### src/rtl/param_updown_counter.sv
// Parameterized up/down counter with parallel load, wrap or saturate at the
// range ends, a combinational terminal-count flag and a registered wrap pulse.
module param_updown_counter #(
  parameter int unsigned          WIDTH     = 4,
  parameter logic [WIDTH-1:0]     MAX_VAL   = {WIDTH{1'b1}},
  parameter logic [WIDTH-1:0]     RESET_VAL = '0,
  parameter bit                   SATURATE  = 1'b0
) (
  input  logic             clock,
  input  logic             reset,
  input  logic             enable,
  input  logic             up_down,
  input  logic             load,
  input  logic [WIDTH-1:0] load_value,
  output logic [WIDTH-1:0] counter,
  output logic             terminal_count,
  output logic             wrap
);

  logic             at_max;
  logic             at_zero;
  logic [WIDTH-1:0] counter_next;
  logic             wrap_next;

  assign at_max  = (counter == MAX_VAL);
  assign at_zero = (counter == '0);

  assign terminal_count = (up_down & at_max) | (~up_down & at_zero);

  // NOTE: every output of this block gets a default first so no latch is inferred.
  always_comb begin
    counter_next = counter;
    wrap_next    = 1'b0;
    if (load) begin
      // Out-of-range load values are clamped so counter never exceeds MAX_VAL.
      counter_next = (load_value > MAX_VAL) ? MAX_VAL : load_value;
    end else if (enable) begin
      if (up_down) begin
        if (!at_max) begin
          counter_next = counter + 1'b1;
        end else if (!SATURATE) begin
          counter_next = '0;
          wrap_next    = 1'b1;
        end
      end else begin
        if (!at_zero) begin
          counter_next = counter - 1'b1;
        end else if (!SATURATE) begin
          counter_next = MAX_VAL;
          wrap_next    = 1'b1;
        end
      end
    end
  end

  // NOTE: sequential state uses non-blocking assignments so all registers
  // sample their inputs from the same pre-edge values.
  always_ff @(posedge clock or negedge reset) begin
    if (!reset) begin
      counter <= RESET_VAL;
      wrap    <= 1'b0;
    end else begin
      counter <= counter_next;
      wrap    <= wrap_next;
    end
  end

endmodule

### config.mk
export PLATFORM = asap7
export DESIGN_NAME = param_updown_counter
export DESIGN_NICKNAME = d
export VERILOG_FILES = /design/src/rtl/param_updown_counter.sv
export SDC_FILE = /design/constraint.sdc
export NUM_CORES = 1
export LEC_CHECK = 0
export BUFFER_PORTS_ARGS = -buffer_cell BUFx4_ASAP7_75t_R
export CAP_MARGIN = 20
export CELL_PAD_IN_SITES_DETAIL_PLACEMENT = 1
export CELL_PAD_IN_SITES_GLOBAL_PLACEMENT = 2
export CORE_UTILIZATION = 31
export CORNER = TC
export CTS_CLUSTER_DIAMETER = 5
export CTS_CLUSTER_SIZE = 25
export DETAILED_ROUTE_END_ITERATION = 8
export GPL_ROUTABILITY_DRIVEN = 0
export HOLD_SLACK_MARGIN = 3.0
export PLACE_DENSITY = 0.83
export SYNTH_ARGS = -nofsm -noshare
export SYNTH_HDL_FRONTEND = slang
export SYNTH_SLANG_ARGS = --single-unit
### constraint.sdc
# times in ps, capacitances in fF
create_clock -name clock -period 330 [get_ports clock]
set_clock_uncertainty 20 [all_clocks]
set_input_delay 33 -clock clock [delete_from_list [all_inputs] [get_ports clock]]
set_output_delay 33 -clock clock [all_outputs]
set_load 5 [all_outputs]
[After elaboration in Yosys (flattened, before gate mapping)]
Index checks and enable logic that the tools add are counted.
Word-level totals
  bits in registers: 5
  input port bits: 9
  word-level logic and storage cells: 21
Cells by class
  eq/ne operators: 1
  add/subtract/negate cells: 2
  reductions and logical operators: 2
  bitwise logic cells: 4
  multiplexer cells: 10
Operators with widths (number)
  $mux W4: 5
  $mux W1: 5
  $add A4 B1 Y4 const B: 1
  $eq A4 B4 Y1 const B: 1
  $logic_not A4 Y1: 1
  $sub A4 B1 Y4 const B: 1
  $and A1 B1 Y1: 2
  $reduce_bool A2 Y1: 1
  $not A1 Y1: 1
  $or A1 B1 Y1: 1

[Longest topological paths before layout]
Gate-level depths: netlist (run 1).
  depth after elaboration: 5
  gate-level depth with buffers: 4
  gate-level depth less buffers: 4

[Least setup slack after synthesis (run 1)]
OpenSTA, ideal clock, no wires.
  path kind: register -> register
  start point: reg counter[0]
  end point: reg wrap
  stages on the path, launching flop included: 5
  data arrival time: 208.9 ps
  setup slack: 81.0 ps
  clock period less this slack: 249.0 ps
  buffers on the path: 0
  library setup time: 20.1 ps
  path through: DFFASRHQNx1 INVx5 AND4x2 AO21x2 AND3x2
On the way
  cells in the longest elaborated chain, start to end: 5
Ends and longest elaborated chain
  from (decl): line 15  | output logic [WIDTH-1:0] counter,
  from (signal assigned): line 63  | counter <= counter_next;
  $eq A4 B4 Y1 or $logic_not A4 Y1 (tied branches): line 25, 26
  $mux W1 (on tied branches): line 39, 46
  $mux W1 (*): line 38  | if (up_down) begin
  $mux W1 (*): line 37  | end else if (enable) begin
  $mux W1 (*): line 34  | if (load) begin
  named net wrap_next: line 23  | logic wrap_next;
  to (signal assigned): line 64  | wrap <= wrap_next;
  to (decl): line 17  | output logic wrap
The timed path passes the listed nets; every way through them passes the cells marked *.
A chain may end at the register's enable or synchronous reset.

[Worst setup path in the final report (run 1)]
  start point: reg counter[0]
  end point: out terminal_count
On the way
  cells in the longest elaborated chain, start to end: 3
Ends and longest elaborated chain
  $eq A4 B4 Y1 or $logic_not A4 Y1 (tied branches): line 25, 26
  $and A1 B1 Y1: line 28  | assign terminal_count = (up_down & at_max) | (~up_down & at_zero);
  $or A1 B1 Y1 (*): line 28
  to (decl): line 16  | output logic terminal_count,
Mark *: on every way between the ends. The rest lies on a longest branch, timed or not.

==> results.md, run 1 <==
* Status: completed
* FILL cells at 122
* Fin crit share at 86.6%
* Post-synth top cells: DFFASRHQNx1 (5), AND4x2 (4), AND2x2 (3), INVx1 (3)
* Fmax achieved at 3.50 GHz
* Syn avg cell area at 0.137 um2
* DRT iter0 DRCs at 4
* Mapped Area at 5.19 um2
* Register bit total from synthesis at 5
* Endpoint of the worst-slack reg-to-reg timing path: counter[1]
* ANT nets after route at 0
* Final count of pins violating max slew at 0
* Vias per cell at 4.83
* Critical path origin: counter[0]
* DRT Pass-1 Iters at 2
* IO Pins at 15
* Total Routing Usage GR at 4.56%
* Layout area overhead at 55.1%
* Sum Neg Setup Slack at 0 ps
* Clock tree from TritonCTS: done
* Kind of end point of the critical path: output pin
* Share of cells above drive strength 1 at 62.9%
* ANT cells at 0
* Resized Gates After CTS at 0
* FF-to-FF path depth at 4
* Via count at 435
* Max_cap viols at 0
* Number of global-route vias before repair at 470
* Worst skew pair latency at 36 ps
* CTS Buf Count at 3
* CP max FO at 6
* Max-Slew Margin vs Limit at 76.9%
* Core ar. at 15.3 um2
* Drc violations at 0
* Final-stage net count at 72
* Hold Fails Final Rpt at 0
* Max VDD drop at 1.16 mV
* Leak Pwr at 6.02 nW
* Pin count of the biggest net entering global routing at 8
* Synth warn at 1
* Worst-Margin Slew at 74.0 ps
* Final wirelength at 114 um
* Number of port buffers at 14
* Ys flop type: DFFASRHQNx1
* Min Tclk post-route at 286 ps
* Hold WS at 7.80 ps
* Critical Path RT at 277 ps
* Global-route wire length before repair at 194 um
* Pwr dens at 8320 mW/mm2
* Yosys top cell area share at 36.5%
* Die H at 6.09 um
* Crit path kind: reg2out
* Finished Layout Cells at 90
* Die Area at 37.1 um2
* Sink Count at 5
* Worst setup SP type: register
* Clk buf depth at 2
* Cell Rows at 14
* Critical path data arrival time at 233 ps
* Asr flop ratio synth at 100%
* R2r setup slk at 95 ps
* Starting Density at 33.9%
* Yosys top cell by area: DFFASRHQNx1
* Final setup violation count at 0
* H-tree Lvls at 1
* RR Startpoint: counter[0]
* Post-synthesis cell count at 38
* Cell with the most instances after synthesis: DFFASRHQNx1
* Clk slew on worst S/H paths at 12 ps
* WL per Instance at 1.27 um
* Die width at 6.09 um
* Synth top area cells: DFFASRHQNx1 (37%), AND4x2 (9.0%), AND2x2 (5.1%)
* CP endpoint: terminal_count
* Hpwl dp at 94.3 um
* Netlist cell types at 24
* GR Overflow Total at 0
* RSZ-0062 raised after global routing: no
* Post-synthesis sequential area ratio at 36.5%
* Final core utilization at 52.6%
* Hold WC Path Type: in2async
* Root Driver: BUFx2
* Placed insts at 84
==> through the flow <==
step	worst slack [ps]	total power, mW	area, um2
final	44.3	0.0669	8.05
after global routing	38.6	0.0695	8.05
after CTS	43.6	0.0675	8.05
after detailed placement	84.5	0.0473	7.61
after global placement	85.6	0.0473	7.61
after floorplan	81.0	0.0379	5.37
==> layout make-up <==
type	instances	area [um2]	share of cell area, %
multi-input combinational	25	2.83	35.1
sequential	5	1.90	23.6
timing repair buffer	16	1.57	19.6
tap	28	0.816	10.1
inverter	7	0.423	5.25
clock buffer	4	0.292	3.62
tie	5	0.219	2.72
==> critical path: stages, from the launching register on <==
cell         delay (ps)
DFFASRHQNx1          87
INVx5                15
AND4x2               40
AO21x2               25
BUFx4                29
==> report_power, final <==
group	internal (mW)	total [mW]	switching (mW)
combinational	0.0142	0.0269	0.0128
clock	0.0121	0.0196	0.00752
sequential	0.0168	0.0204	0.00353
total	0.0431	0.0669	0.0238
==> worst min path at each step <==
| stage | end | slack (ps) | depth (start not counted) |
|---|---|---|---|
| floorplan | counter[0] | -8 | 0 |
| global placement | counter[3] | 13 | 1 |
| detailed placement | counter[3] | 13 | 1 |
| CTS | counter[3] | 7 | 3 |
| global route | counter[1] | 6 | 3 |
| finish | counter[1] | 8 | 3 |
==> layer usage <==
metal	routed length, um	part of all wire, %	GRT usage [%]
M7	0	0	0
M6	0	0	0
M5	9	7.9	3.28
M4	9	7.9	2.83
M3	58	51	9.34
M2	38	33	7.07
==> what timing repair did <==
action	CTS	global route
hold buffers	2	0
setup buffers	0	0
endpoints found under the hold margin	5	0
==> registers in the layout, indices dropped and copies added, names as in the netlist <==
signal   flops
counter      4
wrap         1
==> kinds of logic after synthesis <==
logic type,Yosys count,share of synthesized area [%]
AO/OA/AOI/OAI,6,14.0
XOR/XNOR,3,9.55
buffers and inverters,7,8.15
flip-flops,5,36.5
other,1,0.843
AND/OR/NAND/NOR,16,30.9
==> layout by cell type (no fill, tap or decap), types with 2 or more instances in the layout <==
master,instances
AND3x1,2
BUFx4,14
TIEHIx1,5
AO21x1,2
BUFx2,6
AND4x2,4
INVx2,2
AND2x2,3
DFFASRHQNx1,5
INVx1,3
Note: power is estimated with default switching activity, not from simulation.
==> run 2, diff against run 1 <==
- ABC_AREA: unset -> 1
- CORE_UTILIZATION: 31 -> 33
- GPL_ROUTABILITY_DRIVEN: 0 -> unset
==> run 2 against run 1 <==
  * Sequential power fell by 5%
  * Synthesized cell count grew 45%
  * Combinational power increased by 11%
  * Global-route usage hardly changed
  * Critical path depth up 1
  * Register-to-register slack better by 9.6 ps
  * Routed wire length rose by 21%
  * Critical path type unchanged
  * Largest cell class unchanged
==> results.md, run 2 <==
* Yosys top cell area share at 27.5% (-9.0 points)
* Hold WC Path Type: in2reg
* Post-synthesis cell count at 55 (+45%)
* H-tree Lvls at 1 (unchanged)
* Total chip power at 69.2 uW (+3.4%)
* Die H at 6.57 um (+7.9%)
* Max_cap viols at 0 (unchanged)
* Final count of pins violating max slew at 0 (unchanged)
* Final-stage net count at 87 (+21%)
* Share of cells above drive strength 1 at 45.5% (-17 points)
* GR Overflow Total at 0 (unchanged)
* Status: completed
* FF-to-FF path depth at 5 (+1)
* DRT iter0 DRCs at 2 (-2)
* FILL cells at 131 (+7.4%)
* Min Tclk post-route at 285 ps (-1.00 ps)
* Core ar. at 19.6 um2 (+28%)
* Post-synth top cells: INVx1 (7), AOI21x1 (5), DFFASRHQNx1 (5)
* ANT cells at 0 (unchanged)
* Pin count of the biggest net entering global routing at 7 (-1)
* Area taken by multi-input logic gates at 4.11 um2 (+45%)
* RR Startpoint: counter[2]
* Fin crit share at 86.3% (-0.30 points)
* Final WS setup at 45.3 ps (+1.00 ps)
* CP max FO at 5 (-1)
* Worst setup SP type: register
* Top reg by flops: counter
* Sink Count at 5 (unchanged)
* Hpwl dp at 121 um (+28%)
* DRT Pass-1 Iters at 2 (unchanged)
* Starting Density at 35.2% (+1.3 points)
* Routed M3 length at 69 um (+19%)
* Global-route wire length before repair at 237 um (+22%)
* Die width at 6.57 um (+7.9%)
* Syn avg cell area at 0.125 um2 (-8.2%)
* Clk slew on worst S/H paths at 12 ps (about the same)
* Final setup violation count at 0 (unchanged)
* Resized Gates After CTS at 0 (unchanged)
* CTS Buf Count at 3 (unchanged)
* Hold EP: counter[2]
* Final core utilization at 49.2% (-3.4 points)
* IO Pins at 15 (unchanged)
* Commonest non-fill, non-tap cell in the layout: BUFx4
* Drc violations at 0 (unchanged)
* WL M2 at 47 um (+24%)
* Final wirelength at 138 um (+21%)
* M4 WL at 12 um (+33%)
* Die Area at 43.2 um2 (+16%)
* Clk buf depth at 2 (unchanged)
* Pwr dens at 7180 mW/mm2 (-14%)
* Number of global-route vias before repair at 575 (+22%)
* Asr flop ratio synth at 100% (unchanged)
* Worst skew pair latency at 36 ps (about the same)
* R2r setup slk at 105 ps (+10 ps)
* RSZ-0062 raised after global routing: no
* Critical Path RT at 277 ps (about the same)
* Kind of end point of the critical path: output pin
* Cell Rows at 16 (+2)
* Largest regs: counter x4, wrap x1
* Seq. cell area at 1.90 um2 (unchanged)
* Most frequent cells in the layout: BUFx4 (14), INVx1 (7), BUFx2 (6)
* Crit path kind: reg2out
* Largest register FFs at 4 (unchanged)
* Ys flop type: DFFASRHQNx1
* Synth top area cells: DFFASRHQNx1 (27%), NAND2x2 (8.5%), AOI21x1 (8.5%)
* Sum Neg Setup Slack at 0 ps (unchanged)
* Post-synthesis sequential area ratio at 27.5% (-9.0 points)
* Max VDD drop at 1.67 mV (+45%)
* Yosys top cell by area: DFFASRHQNx1
* Number of port buffers at 14 (unchanged)
* Via count at 510 (+17%)
* Total Routing Usage GR at 4.58% (+0.021 points)
* RePlAce Congestion at 0.498
* Root Driver: BUFx2
* ANT nets after route at 0 (unchanged)
* Fmax achieved at 3.51 GHz (+0.35%)
* Critical path data arrival time at 232 ps (about the same)
* WL per Instance at 1.27 um (about the same)
* Register bit total from synthesis at 5 (unchanged)
* Synth warn at 1 (unchanged)
* Worst-Margin Slew at 80.4 ps (+6.43 ps)
* Cell count of the worst hold path at 3
* Mapped Area at 6.90 um2 (+33%)
* Layout area overhead at 39.8%
* DP Worst Slack at 84.5 ps (+0.0684 ps)
* Clock tree from TritonCTS: done
* Endpoint of the worst-slack reg-to-reg timing path: counter[3]
* Hold Fails Final Rpt at 0 (unchanged)
* Leak Pwr at 6.80 nW (+13%)
* Netlist cell types at 22 (-8.3%)
* Hold Startpoint: load_value[2]
* Cell with the most instances after synthesis: INVx1
* Vias per cell at 4.68 (-3.2%)
* Max-Slew Margin vs Limit at 74.9% (-2.0 points)
## run 2: how the worst max path moves through the flow
| stage | startpoint | depth (start not counted) | to |
|---|---|---|---|
| global placement | counter[2] | 5 | terminal_count |
| CTS | counter[2] | 5 | terminal_count |
| global route | counter[2] | 5 | terminal_count |
| detailed placement | counter[2] | 5 | terminal_count |
| floorplan | counter[0] | 5 | wrap |
| finish | counter[2] | 5 | terminal_count |
## run 2: cell type report
cell class	count	area share, %
inverters	11	6.35
multi-input cells	36	42.7
clock buffers	4	3.03
repair buffers	16	16.3
tie cells	5	2.27
flip-flops and latches	5	19.7
well taps	32	9.68
## run 2: logic make-up (layout without fill, tap and decap cells)
logic type | after synthesis | after routing | share of synthesized area [%]
buffers and inverters | 13 | 31 | 12.3
xor gates and xnor gates | 1 | 1 | 2.33
DFF | 5 | 5 | 27.5
AOI/OAI and AO/OA | 12 | 12 | 20.1
and+or+nand+nor | 23 | 23 | 37.2
other | 1 | 5 | 0.634
## run 2: power by group
part           switching (mW)  internal [mW]  total [mW]
Combinational          0.0170         0.0130      0.0299
Sequential            0.00361         0.0157      0.0193
Clock                 0.00784         0.0121      0.0200
Total                  0.0284         0.0408      0.0692
## run 2: repair_timing
| action | CTS | global route |
|---|---|---|
| setup buffers | 0 | 0 |
| hold buffers | 2 | 0 |
| hold endpoints to repair | 5 | 0 |
## run 2: per-stage QoR
stage,instance area (um2),std cells,hold WS (ps)
3_3_place_gp,9.20,103,13.4
2_1_floorplan,7.07,59,-8.16
4_1_cts,9.64,109,5.51
5_1_grt,9.64,109,6.01
3_5_place_dp,9.20,103,13.3
6_report,9.64,109,5.37
## run 2: metal layers
layer	up-vias	GRT usage [%]	share of wire, %
M3	30	9.36	50
M7	-	0	0
M1	209	-	-
M6	0	0	0
M4	13	2.67	8.7
M5	0	2.84	6.5
M2	258	7.63	34
## run 2: worst max-delay path, stage by stage, from the launching register on
cell and delay (ps):
DFFASRHQNx1 90, NAND2x2 33, INVx3 11, NAND2x2 13, AOI21x1 14, BUFx4 35
==> run 3, diff against run 2 <==
- CELL_PAD_IN_SITES_DETAIL_PLACEMENT: 1 -> 0
- CELL_PAD_IN_SITES_GLOBAL_PLACEMENT: 2 -> 1
- CORE_UTILIZATION: 33 -> 41
- PLACE_DENSITY: 0.83 -> 0.84
==> run 3 against run 2 <==
  * Register-to-register slack improved by 3 ps
  * Worst setup slack improved by 1.6 ps
  * Power fell by 0.95%
  * Largest power group unchanged
  * Routed wire length fell by 16%
  * Largest cell class unchanged
  * Highest routed layer unchanged
  * Maximum frequency is 0.55% higher
  * Critical path depth unchanged
  * Final cell count is 3.7% lower
  * Utilization grew 13 points
  * First-iteration DRC count rose to 4.0 times the previous value
  * Sequential share of layout area rose by 0.24 points
  * Clock-buffer cell count unchanged
==> results.md, run 3 (same netlist as run 2, synthesis figures left out) <==
* Max_cap viols at 0 (unchanged)
* IO Pins at 15 (unchanged)
* WP buf/inv at 2 (unchanged)
* Vias per cell at 4.96 (+6.0%)
* Commonest non-fill, non-tap cell in the layout: BUFx4
* ANT cells at 0 (unchanged)
* Internal at 40.8 uW (about the same)
* H-tree Lvls at 1 (unchanged)
* Largest register FFs at 4 (unchanged)
* Sum Neg Setup Slack at 0 ps (unchanged)
* Hold WC Path Type: in2reg
* Number of global-route vias before repair at 547 (-4.9%)
* Layout area overhead at 38.1%
* Final wirelength at 116 um (-16%)
* Resized Gates After CTS at 0 (unchanged)
* CTS Buf Count at 3 (unchanged)
* Top reg by flops: counter
* Fmax achieved at 3.53 GHz (+0.55%)
* Total chip power at 68.6 uW (-0.95%)
* Pwr dens at 7200 mW/mm2 (+0.26%)
* Worst setup SP type: register
* Crit path kind: reg2out
* CP most frequent cell: NAND2x2
* Share of cells above drive strength 1 at 45.5% (unchanged)
* Clk buf depth at 2 (unchanged)
* Largest regs: counter x4, wrap x1
* Clock power share at 28.4% (-0.4 points)
* Hold Startpoint: load_value[2]
* CP peak stage delay at 89 ps (about the same)
* Final setup violation count at 0 (unchanged)
* Most frequent cells in the layout: BUFx4 (14), INVx1 (7), BUFx2 (6)
* WL per Instance at 1.10 um (-13%)
* Clk slew on worst S/H paths at 12 ps (about the same)
* FILL cells at 93 (-29%)
* Slowest CP cell: DFFASRHQNx1
* Critical Path RT at 277 ps (about the same)
* Number of port buffers at 14 (unchanged)
* DRT Pass-1 Iters at 2 (unchanged)
* DRT iter0 DRCs at 8 (+6)
* CP top delay family: flip-flops
* Critical path origin: counter[2]
* Pin count of the biggest net entering global routing at 7 (unchanged)
* RR Startpoint: counter[0]
* Status: completed
* Via count at 521 (+2.2%)
* Die H at 6.10 um (-7.2%)
* Sw Share at 40.5% (-0.55 points)
* Core ar. at 15.3 um2 (-22%)
* Global-route wire length before repair at 205 um (-14%)
* Placed insts at 99 (-3.9%)
* Root Driver: BUFx2
* Switch Pwr at 27.8 uW (-2.3%)
* Crit path cell chain: NAND2x2 > INVx3 > NAND2x2 > AOI21x1 > BUFx4
* Hold WS at 5.19 ps (-0.178 ps)
* Drc violations at 0 (unchanged)
* Min Tclk post-route at 283 ps (-1.56 ps)
* Fin crit share at 85.8% (-0.47 points)
* Worst-Margin Slew at 78.9 ps (-1.51 ps)
* Max VDD drop at 1.44 mV (-14%)
* Leak Pwr at 6.80 nW (unchanged)
* Worst skew pair latency at 36 ps (about the same)
* M4 WL at 12 um (unchanged)
* Max-Slew Margin vs Limit at 75.3% (+0.47 points)
* Die Area at 37.2 um2 (-14%)
* Sink Count at 5 (unchanged)
* Finished Layout Cells at 105 (-3.7%)
* Die width at 6.10 um (-7.2%)
* ANT nets after route at 0 (unchanged)
* Hold Fails Final Rpt at 0 (unchanged)
* Sequential power share at 28.3% (+0.4 points)
* WL M2 at 38 um (-19%)
* Cell Rows at 14 (-2)
* Post-CTS Setup Inserts at 0 (unchanged)
* Critical path data arrival time at 230 ps (-2 ps)
* Combinational fraction of design power at 43.4% (+0.2 points)
* Routed M3 length at 56 um (-19%)
* Final-stage net count at 87 (unchanged)
* RSZ-0062 raised after global routing: no
* CP max FO at 5 (unchanged)
* RePlAce Congestion at 0.477 (-4.4%)
* Hpwl dp at 103 um (-15%)
* Top sig layer: M5
* Final count of pins violating max slew at 0 (unchanged)
* Total Routing Usage GR at 4.52% (-0.062 points)
* Starting Density at 45.0% (+9.9 points)
* GR Overflow Total at 0 (unchanged)
* Kind of end point of the critical path: output pin
* Clock tree from TritonCTS: done
## run 3: cell counts in the layout (fill, tap and decap cells not counted)
Identical to the previous run, type by type.
## run 3: area by class of cell
cell class / count / area [um2] / share of cell area [%]
tap: 28 / 0.816 / 8.58
timing repair buffer: 16 / 1.57 / 16.5
clock buffer: 4 / 0.292 / 3.06
inverter: 11 / 0.612 / 6.43
sequential: 5 / 1.90 / 19.9
tie: 5 / 0.219 / 2.30
multi-input combinational: 36 / 4.11 / 43.2
## run 3: power by group through the flow
stage	logic [mW]	registers, mW	clock network (mW)
2_1_floorplan	0.0239	0.0183	0
3_3_place_gp	0.0296	0.0196	0
3_5_place_dp	0.0295	0.0196	0
4_1_cts	0.0300	0.0193	0.0193
5_1_grt	0.0311	0.0195	0.0204
6_report	0.0297	0.0194	0.0195
## run 3: worst register-to-register path: stages, from the launching register on
cell         delay, ps
DFFASRHQNx1         82
NOR2x2              26
INVx1               19
NOR2x1              16
NOR3x1              14
OAI21x1             15
NAND2x2             12
## run 3: final timing paths
path                                  endpoint  slack (ps)  depth (start not counted)
worst min register to register      counter[0]          74                          1
min in group asynchronous           counter[2]           7                          3
worst min-delay path                counter[2]           5                          3
worst max-delay path            terminal_count          47                          5
max in group asynchronous                 wrap         268                          3
worst max register to register      counter[3]         108                          6
## run 3: timing repair
action                                  CTS  global route
hold buffers                              2             0
endpoints found under the hold margin     5             0
endpoints found under the setup margin    0             0
## run 3: stage by stage
step	area (um2)	utilization, %	setup WS, ps
after floorplan	7.07	-	111
after global placement	9.08	59.3	88.4
after detailed placement	9.08	59.3	86.8
after CTS	9.52	62.2	46.8
after global routing	9.52	62.2	40.1
final	9.52	62.2	46.9
## run 3: per-layer routing
metal  global-route usage [%]  vias to the layer above
M7                          0                        -
M6                          0                        0
M5                       2.06                        0
M4                       3.54                        9
M3                       8.61                       34
M2                       8.12                      269
M1                          -                      209
